===== src/rtl/dmem_arbiter_if.sv =====
// dmem_arbiter_if: requester ports A/B and data-memory array signals of the dmem arbiter
interface dmem_arbiter_if #(parameter int DEPTH_LOG2 = 6);
  logic a_rd, a_wr, a_ready, a_freeze;
  logic [31:0] a_addr, a_wdata, a_rdata;
  logic b_rd, b_wr, b_ready;
  logic [31:0] b_addr, b_wdata, b_rdata;
  logic [DEPTH_LOG2-1:0] mem_addr;
  logic [31:0] mem_wdata, mem_rdata;
  logic mem_we, err;
  modport master(
    output a_rd, a_wr, a_addr, a_wdata, b_rd, b_wr, b_addr, b_wdata, mem_rdata,
    input a_rdata, a_ready, a_freeze, b_rdata, b_ready, mem_addr, mem_wdata, mem_we, err
  );
  modport slave(
    input a_rd, a_wr, a_addr, a_wdata, b_rd, b_wr, b_addr, b_wdata, mem_rdata,
    output a_rdata, a_ready, a_freeze, b_rdata, b_ready, mem_addr, mem_wdata, mem_we, err
  );
endinterface


===== src/rtl/dmem_arbiter.sv =====
// dmem_arbiter: two-port round-robin sequencer for the data memory with programmable wait states
// Define DMEM_RANGE_CHECK_EN to flag and suppress accesses outside the mapped window.
module dmem_arbiter #(
  parameter logic [31:0] BASE_ADDR = 32'd1024,
  parameter int WAIT_CYCLES = 2,
  parameter int DEPTH_LOG2 = 6
) (
  input logic clk,
  input logic rst,
  dmem_arbiter_if.slave bus
);
  typedef enum logic [1:0] {IDLE, ACCESS, DONE} state_t;
  state_t state, state_n;
  logic [3:0] cnt;
  logic gnt_b, last_b, op_wr, oor;
  logic a_req, b_req, pick_b, sel_wr, sel_oor, rd_cap, unused;
  logic [31:0] sel_addr, sel_wdata, off;
  assign a_req = bus.a_rd | bus.a_wr;
  assign b_req = bus.b_rd | bus.b_wr;
  // A wins a tie unless A was the last port served
  assign pick_b = b_req & (~a_req | ~last_b);
  assign sel_wr = pick_b ? bus.b_wr : bus.a_wr;
  assign sel_addr = pick_b ? bus.b_addr : bus.a_addr;
  assign sel_wdata = pick_b ? bus.b_wdata : bus.a_wdata;
  assign off = sel_addr - BASE_ADDR;
`ifdef DMEM_RANGE_CHECK_EN
  assign sel_oor = off >= (32'd4 << DEPTH_LOG2);
  assign bus.err = state == DONE && oor;
  assign unused = ^off[1:0];
`else
  assign sel_oor = 1'b0;
  assign bus.err = 1'b0;
  assign unused = ^{off[31:DEPTH_LOG2+2], off[1:0]};
`endif
  assign rd_cap = state == ACCESS && cnt == 4'd0 && !op_wr;
  assign bus.mem_we = state == ACCESS && cnt == 4'd0 && op_wr && !oor;
  assign bus.a_ready = state == DONE && !gnt_b;
  assign bus.b_ready = state == DONE && gnt_b;
  assign bus.a_freeze = a_req & ~bus.a_ready;
  always_comb begin
    state_n = (state == IDLE) ? ((a_req | b_req) ? ACCESS : IDLE) :
              (state == ACCESS) ? ((cnt == 4'd0) ? DONE : ACCESS) : IDLE;
  end
  always_ff @(posedge clk) begin
    if (rst) begin
      state <= IDLE;
      cnt <= 4'd0;
      gnt_b <= 1'b0;
      last_b <= 1'b1;
      op_wr <= 1'b0;
      oor <= 1'b0;
      bus.mem_addr <= '0;
      bus.mem_wdata <= 32'd0;
      bus.a_rdata <= 32'd0;
      bus.b_rdata <= 32'd0;
    end else begin
      state <= state_n;
      if (state == IDLE && (a_req | b_req)) begin
        gnt_b <= pick_b;
        last_b <= pick_b;
        op_wr <= sel_wr;
        oor <= sel_oor;
        cnt <= 4'(WAIT_CYCLES);
        bus.mem_addr <= off[DEPTH_LOG2+1:2];
        bus.mem_wdata <= sel_wdata;
      end
      if (state == ACCESS && cnt != 4'd0) cnt <= cnt - 4'd1;
      if (rd_cap && !gnt_b) bus.a_rdata <= oor ? 32'd0 : bus.mem_rdata;
      if (rd_cap && gnt_b) bus.b_rdata <= oor ? 32'd0 : bus.mem_rdata;
    end
  end
endmodule


===== src/flat_wrapper.sv =====
// flat-port wrapper written by rule: the top's interface ports become plain ports
module dmem_arbiter_flat 
#(
  parameter logic [31:0] BASE_ADDR = 32'd1024,
  parameter int WAIT_CYCLES = 2,
  parameter int DEPTH_LOG2 = 6
)
  (clk, rst, bus_a_rd, bus_a_wr, bus_a_addr, bus_a_wdata, bus_b_rd, bus_b_wr, bus_b_addr, bus_b_wdata, bus_mem_rdata, bus_a_rdata, bus_a_ready, bus_a_freeze, bus_b_rdata, bus_b_ready, bus_mem_addr, bus_mem_wdata, bus_mem_we, bus_err);
  dmem_arbiter_if #(.DEPTH_LOG2(DEPTH_LOG2)) bus_i ();
  input logic clk;
  input logic rst;
  input wire logic [$bits(bus_i.a_rd)-1:0] bus_a_rd;
  input wire logic [$bits(bus_i.a_wr)-1:0] bus_a_wr;
  input wire logic [$bits(bus_i.a_addr)-1:0] bus_a_addr;
  input wire logic [$bits(bus_i.a_wdata)-1:0] bus_a_wdata;
  input wire logic [$bits(bus_i.b_rd)-1:0] bus_b_rd;
  input wire logic [$bits(bus_i.b_wr)-1:0] bus_b_wr;
  input wire logic [$bits(bus_i.b_addr)-1:0] bus_b_addr;
  input wire logic [$bits(bus_i.b_wdata)-1:0] bus_b_wdata;
  input wire logic [$bits(bus_i.mem_rdata)-1:0] bus_mem_rdata;
  output wire logic [$bits(bus_i.a_rdata)-1:0] bus_a_rdata;
  output wire logic [$bits(bus_i.a_ready)-1:0] bus_a_ready;
  output wire logic [$bits(bus_i.a_freeze)-1:0] bus_a_freeze;
  output wire logic [$bits(bus_i.b_rdata)-1:0] bus_b_rdata;
  output wire logic [$bits(bus_i.b_ready)-1:0] bus_b_ready;
  output wire logic [$bits(bus_i.mem_addr)-1:0] bus_mem_addr;
  output wire logic [$bits(bus_i.mem_wdata)-1:0] bus_mem_wdata;
  output wire logic [$bits(bus_i.mem_we)-1:0] bus_mem_we;
  output wire logic [$bits(bus_i.err)-1:0] bus_err;
  assign bus_i.a_rd = bus_a_rd;
  assign bus_i.a_wr = bus_a_wr;
  assign bus_i.a_addr = bus_a_addr;
  assign bus_i.a_wdata = bus_a_wdata;
  assign bus_i.b_rd = bus_b_rd;
  assign bus_i.b_wr = bus_b_wr;
  assign bus_i.b_addr = bus_b_addr;
  assign bus_i.b_wdata = bus_b_wdata;
  assign bus_i.mem_rdata = bus_mem_rdata;
  assign bus_a_rdata = bus_i.a_rdata;
  assign bus_a_ready = bus_i.a_ready;
  assign bus_a_freeze = bus_i.a_freeze;
  assign bus_b_rdata = bus_i.b_rdata;
  assign bus_b_ready = bus_i.b_ready;
  assign bus_mem_addr = bus_i.mem_addr;
  assign bus_mem_wdata = bus_i.mem_wdata;
  assign bus_mem_we = bus_i.mem_we;
  assign bus_err = bus_i.err;
  dmem_arbiter #(.BASE_ADDR(BASE_ADDR), .WAIT_CYCLES(WAIT_CYCLES), .DEPTH_LOG2(DEPTH_LOG2)) u_core (.clk(clk), .rst(rst), .bus(bus_i));
endmodule

===== config.mk =====
export PLATFORM = ihp-sg13g2
export DESIGN_NAME = dmem_arbiter_flat
export DESIGN_NICKNAME = d
export VERILOG_FILES = /design/src/rtl/dmem_arbiter_if.sv /design/src/rtl/dmem_arbiter.sv /design/src/flat_wrapper.sv
export SDC_FILE = /design/constraint.sdc
export NUM_CORES = 1
export LEC_CHECK = 0
export BUFFER_PORTS_ARGS = -buffer_cell sg13g2_buf_4
export CAP_MARGIN = 20
export CORE_AREA = 24 24 163 166
export DETAILED_ROUTE_END_ITERATION = 8
export DIE_AREA = 0 0 187 190
export HOLD_SLACK_MARGIN = 0.12
export PLACE_DENSITY_LB_ADDON = 0.08
export SYNTH_ARGS = -nofsm -noshare
export SYNTH_HDL_FRONTEND = slang
export SYNTH_SLANG_ARGS = --single-unit
export TNS_END_PERCENT = 1

===== constraint.sdc =====
create_clock -name clk -period 2.8 [get_ports clk]
set_input_delay 0.42 -clock clk [delete_from_list [all_inputs] [get_ports clk]]
set_output_delay 0.42 -clock clk [all_outputs]
set_load 0.01 [all_outputs]

==> results.yml, run 1 <==
setup_path:
  cp_slowest_stage_delay_ns: 0.25
  timing.critical_path.to_type: "register"
  ff_to_ff_start: "u_core.cnt[3]"
  critical_path.cell_chain: "buf_4 -> nor4_1 -> or3_1 -> buf_1 -> buf_1 -> buf_1 -> a21oi_1 -> a221oi_1"
  cp-start-kind: "primary input"
  cell_with_the_biggest_individual_delay_on_the_critical_path: "nor4_1"
  critPathMostFrequentCell: "buf_1"
  data_arrival_time_of_the_critical_path_ns: 1.73
  family_with_the_most_delay_on_the_worst_path: "buffers and inverters"
  worstRegToRegCells: 7
  criticalPathCategory: "in -> reg"
  required_time_worst_endpoint_ns: 2.95
  critical_path_buf_inv_count: 4
  regToRegEndpoint: "u_core.bus.b_rdata[5]"
  r2r_setup_slack_ns: 1.22
  worstPathMaxFanout: 8
timing:
  fmax_mhz: 630.9
  setup_total_negative_slack_ns: 0
  worst_slew_margin_relative_to_its_limit: 0.8136
  share_of_the_clock_period_used_by_the_worst_path_after_layout: 0.5660
  finalSetupViolations: 0
  timing_worst_slew_pin_value_ns: 0.4674
  report.final.hold_viol_count: 0
  slew_violations: 0
  fanout_violations: 1
  finClkSkew_ns: 0.004784
  timing.final.ws_setup_ns: 1.215
  grt_setup_unrepaired: "false"
  finalCriticalPeriod_ns: 1.585
die:
  rows: 36
  io-pin-count: 273
  fp.coreArea_sq_um: 18880
  floorplan.die_area_sq_um: 35530
  die_height_um: 190
  floorplan.initialDensity: 0.5118
  n_tap_cell: 0
  die_x_um: 187
detailed_routing:
  remaining_drc_errors: 0
  topRoutingLayerUsed: "Metal4"
  drt_first_pass_iters: 4
  detail_route.wirelength_um: 24210
  drt-vias-per-instance: 5.197
  wl_metal4_um: 523
  postRouteAntennaNets: 0
  routedLengthmetal2_um: 13210
  drt_iter0_markers: 275
  wl_per_cell_um: 26.43
  dr_total_vias: 4760
  detailroute.wirelength.metal3_um: 10480
finish:
  layout.cells.most_common: "buf_4"
  nFillCells: 824
  fraction_of_layout_cells_with_a_size_suffix_above_1: 0.3275
  most-common-layout-cells: "buf_4 (219), nand2_1 (142), dfrbpq_1 (111), tiehi (111), a21oi_1 (76)"
  fin_nets: 1083
  final_cell_count_no_fill: 916
  antennaDiodeCount: 0
  area_growth_syn_to_fin_pct: 47.85
  final_core_utilization: 0.7567
place:
  post-place-cells: 898
  detailed_place_hpwl_um: 20780
  port_buffers: 219
  gp_routability_congestion: 0.5664
  detailedPlace.worstSlack_ns: 0.8963
worst_hold_path:
  worstHoldStart: "rst"
  min_path_type: "in -> reg"
  hold_path_depth: 2
  hold-path-endpoint: "u_core.cnt[2]"
cts:
  cts_hold_buf: 0
  clock_path_buffers: 2
  count_of_cells_resized_by_post_cts_repair: 0
  clkSinkCount: 111
  worstSkewPairLatency_ns: 0.30
  cts_tree: "done"
  clk_pin_slew_worst_paths_ns: 0.03
  cts_root_buf: "buf_8"
  cts-buffers-inserted: 17
  post_cts.repair.setup_buffers: 0
  cts.htree.levels: 4
synthesis:
  yosysWarnings: 1
  postSynthRegisterBits: 111
  mappedNetlistArea_sq_um: 9662
  synth_cell_type_count: 30
  synthesis.area_per_instance_sq_um: 17.22
  share_of_synthesized_area_occupied_by_flip_flops_and_latches: 0.5628
  syn_inst: 561
outcome:
  failed_checks: "max-fanout violations"
  outcome: "complete, but fails checks"
power_and_ir_drop:
  power.density_cell_area_nw_per_um2: 313.8
  leakage_nw: 403.6
  vdd.ir_drop.worst_mv: 4.601
global_route:
  grt_start_max_net_pins: 17
  grt.overflow.total: 0
  first_global_vias: 5076
  gr-usage-all-layers: 0.09202
  global_route_wire_length_before_repair_um: 36520
  antenna_violations_before_repair: 0
run:
  cap_viol_max_count: 0
[worst register-to-register path, stage by stage, from the launching register on]
cell	delay, ns
dfrbpq_1	0.21
or3_1	0.24
or4_2	0.34
buf_1	0.17
buf_1	0.15
buf_1	0.18
nand2_1	0.10
a21oi_2	0.07
[where the power goes]
| part | switching, mW | internal, mW |
|---|---|---|
| combinational | 0.391 | 0.361 |
| sequential | 0.0654 | 2.38 |
| clock | 0.431 | 0.856 |
| total | 0.887 | 3.59 |
[synth_stat cells, drive strengths merged]
| master | number | area share |
|---|---|---|
| nand3b | 1 | 0.0013 |
| or4 | 1 | 0.0017 |
| dfrbpq | 111 | 0.56 |
| nor4 | 5 | 0.0068 |
| nand4 | 1 | 0.0011 |
| and4 | 1 | 0.0015 |
| nand3 | 3 | 0.0028 |
| and3 | 1 | 0.0013 |
| nand2b | 2 | 0.0024 |
| or3 | 2 | 0.0026 |
| nor3 | 6 | 0.0056 |
| a21oi | 106 | 0.12 |
| or2 | 3 | 0.0028 |
| a221oi | 40 | 0.060 |
| buf | 51 | 0.056 |
| nor2 | 5 | 0.0038 |
| nor2b | 1 | 0.0013 |
| tiehi | 1 | 0.00075 |
| inv | 43 | 0.024 |
| tielo | 1 | 0.00075 |
| o21ai | 3 | 0.0028 |
| and2 | 1 | 0.00094 |
| nand2 | 172 | 0.14 |
[sequential cells by signal, indices dropped and copies added, names as in the netlist]
| register | cells |
|---|---|
| u_core.op_wr | 1 |
| u_core.gnt_b | 1 |
| u_core.bus.mem_addr | 6 |
| u_core.last_b | 1 |
| u_core.state | 2 |
| u_core.bus.a_rdata | 32 |
| u_core.bus.b_rdata | 32 |
| u_core.cnt | 4 |
| u_core.bus.mem_wdata | 32 |
[worst max path at each step]
| stage | startpoint | endpoint | slack (ns) | depth (start not counted) |
|---|---|---|---|---|
| after floorplan | bus_a_wr | u_core.bus.mem_wdata[10] | 1.54 | 7 |
| after global placement | bus_a_wr | u_core.bus.mem_wdata[4] | 0.97 | 8 |
| after detailed placement | bus_a_wr | u_core.bus.mem_addr[2] | 0.90 | 8 |
| after CTS | bus_a_wr | u_core.bus.mem_addr[2] | 1.21 | 8 |
| after global routing | bus_a_wr | u_core.bus.mem_addr[2] | 1.06 | 8 |
| final | bus_a_wr | u_core.bus.mem_addr[2] | 1.22 | 8 |
[stage by stage]
stage	area (sq um)	total power [mW]	hold slack, ns
final	14280	4.483	0.2865
after detailed placement	13530	3.221	0.2927
after floorplan	10460	2.839	0.2891
after CTS	14280	4.515	0.2668
after global routing	14280	4.657	0.2650
after global placement	13530	3.190	0.2899
[per-layer routing]
metal	vias up	GRT usage
Metal5	-	0
Metal3	57	0.1396
Metal1	2574	-
Metal4	0	0
Metal2	2129	0.2382
[area by class of cell]
type / instances / area, sq um / area share
multi-input combinational: 354 / 3438 / 0.2407
clock inverter: 1 / 5.443 / 0.0003810
sequential: 111 / 5438 / 0.3807
inverter: 43 / 234.1 / 0.01639
timing repair buffer: 278 / 3607 / 0.2525
tie: 112 / 812.9 / 0.05690
clock buffer: 17 / 749.3 / 0.05246
[logic make-up (layout without fill, tap and decap cells)]
kind of cell	after synthesis	after routing	synth area share
other cells	2	112	0.001502
buf+inv	94	339	0.07981
simple gates	205	205	0.1765
compound gates	149	149	0.1793
flops	111	111	0.5628
No activity file was read; power rests on OpenSTA's default activity.
==> run 2, diff against run 1 <==
Settings changed: CORE_AREA 24 24 163 166 to 24 24 167 170, DIE_AREA 0 0 187 190 to 0 0 191 194.
Clock period 2.8 ns to 1.5 ns, I/O delays scaled along.
==> results.yml, run 2 (same netlist as run 1, synthesis figures left out) <==
outcome:
  outcome: "complete, but fails checks"
  failed_checks: "max-fanout violations"
global_route:
  gr-usage-all-layers: 0.09810
  grt.overflow.total: 0
  antenna_violations_before_repair: 0
  first_global_vias: 5610
  grt_start_max_net_pins: 17
  global_route_wire_length_before_repair_um: 40670
timing:
  fanout_violations: 1
  setup_total_negative_slack_ns: 0
  slew_violations: 0
  share_of_the_clock_period_used_by_the_worst_path_after_layout: 0.8713
  report.final.hold_viol_count: 0
  worst_slew_margin_relative_to_its_limit: 0.9073
  grt_setup_unrepaired: "false"
  finClkSkew_ns: 0.004129
  finalCriticalPeriod_ns: 1.307
  finalSetupViolations: 0
  fmax_mhz: 765.1
  timing_worst_slew_pin_value_ns: 0.2323
setup_path:
  worstPathMaxFanout: 8
  required_time_worst_endpoint_ns: 1.66
  criticalPathCategory: "reg -> reg"
  timing.critical_path.to_type: "register"
  cp-start-kind: "register"
  r2r_setup_slack_ns: 0.19
  data_arrival_time_of_the_critical_path_ns: 1.47
cts:
  cts_tree: "done"
  cts-buffers-inserted: 17
  clkSinkCount: 111
  worstSkewPairLatency_ns: 0.29
  cts.htree.levels: 4
  clk_pin_slew_worst_paths_ns: 0.03
  count_of_cells_resized_by_post_cts_repair: 0
  clock_path_buffers: 2
  cts_root_buf: "buf_8"
power_and_ir_drop:
  leakage_nw: 416.7
  clock_power_share: 0.282
  power_switching_mw: 1.733
  vdd.ir_drop.worst_mv: 10.29
  sw_frac_of_total: 0.2017
  share_comb_of_total_power: 0.187
  seq_power_share: 0.531
  power.density_cell_area_nw_per_um2: 550.3
  p_int_mw: 6.857
detailed_routing:
  detail_route.wirelength_um: 27040
  drt_first_pass_iters: 4
  routedLengthmetal2_um: 14900
  dr_total_vias: 5249
  detailroute.wirelength.metal3_um: 11480
  postRouteAntennaNets: 0
  drt-vias-per-instance: 5.228
  wl_per_cell_um: 26.93
  wl_metal4_um: 664
  drt_iter0_markers: 324
  remaining_drc_errors: 0
place:
  gp_routability_congestion: 0.6223
  port_buffers: 219
  detailed_place_hpwl_um: 21430
finish:
  layout.cells.most_common: "buf_4"
  most-common-layout-cells: "buf_4 (220), nand2_1 (142), dfrbpq_1 (111), tiehi (111), a21oi_1 (76)"
  antennaDiodeCount: 0
  area_growth_syn_to_fin_pct: 61.58
  fraction_of_layout_cells_with_a_size_suffix_above_1: 0.3137
  fin_nets: 1171
  final_core_utilization: 0.7830
  largestRegisters: "u_core.bus.a_rdata x32, u_core.bus.b_rdata x32, u_core.bus.mem_wdata x32"
die:
  floorplan.initialDensity: 0.4846
  die_height_um: 194
  fp.coreArea_sq_um: 19940
  die_x_um: 191
  floorplan.die_area_sq_um: 37050
  rows: 37
  n_tap_cell: 0
  io-pin-count: 273
worst_hold_path:
  min_path_type: "in -> reg"
run:
  cap_viol_max_count: 0
[run 2: cell types whose count changed in the layout (fill, tap and decap cells not counted)]
cell           delta
buf_8             +2
buf_1             +4
dlygate4sd3_1    +69
buf_4             +1
buf_2            +12
[run 2: final cells by class]
cell class	count	area [sq um]
fillers	807	4327
tie cells	112	812.9
clock buffers	17	749.3
clock inverters	1	5.443
repair buffers	366	4933
inverters	43	234.1
multi-input cells	354	3438
flip-flops and latches	111	5438
[run 2: path summary, 6_finish.rpt]
| path | startpoint | to | cells past startpoint |
|---|---|---|---|
| max | u_core.cnt[3] | u_core.bus.a_rdata[2] | 5 |
| min | bus_a_wdata[12] | u_core.bus.mem_wdata[12] | 3 |
| max reg2reg | u_core.cnt[3] | u_core.bus.a_rdata[2] | 5 |
| min reg2reg | u_core.bus.a_rdata[21] | u_core.bus.a_rdata[21] | 2 |
[run 2: what timing repair did]
| item | 4_1_cts | 5_1_grt |
|---|---|---|
| hold buffers | 69 | 0 |
| endpoints found under the hold margin | 102 | 0 |
| setup buffers | 0 | 0 |
[run 2: layer usage]
metal / global-route usage / share of wire
Metal4: 0.001964 / 0.025
Metal2: 0.2577 / 0.55
Metal3: 0.1464 / 0.42
Metal5: 0 / 0
[run 2: per-stage QoR]
| step | hold slack, ns | cell area (sq um) | total power, mW | worst slack [ns] | cells |
|---|---|---|---|---|---|
| after floorplan | 0.2891 | 10460 | 5.300 | 0.3767 | 671 |
| after global placement | 0.2882 | 13720 | 6.021 | 0.2230 | 915 |
| after detailed placement | 0.2934 | 13730 | 6.074 | 0.08546 | 917 |
| after CTS | 0.1265 | 15610 | 8.627 | 0.1845 | 1004 |
| after global routing | 0.1365 | 15610 | 8.912 | 0.07313 | 1004 |
| final | 0.1320 | 15610 | 8.590 | 0.1930 | 1004 |
[run 2: power by group through the flow]
stage | clock (mW) | sequential (mW) | combinational [mW]
finish | 2.42 | 4.56 | 1.61
CTS | 2.46 | 4.56 | 1.61
global route | 2.56 | 4.59 | 1.77
floorplan | 0 | 4.62 | 0.677
detailed placement | 0 | 4.60 | 1.48
global placement | 0 | 4.59 | 1.44
[run 2: worst max-delay path, cell delays in order (launching register included)]
cell,delay (ns)
dfrbpq_1,0.21
nor3_1,0.22
and4_1,0.36
buf_1,0.21
nand2_1,0.09
a21oi_1,0.08
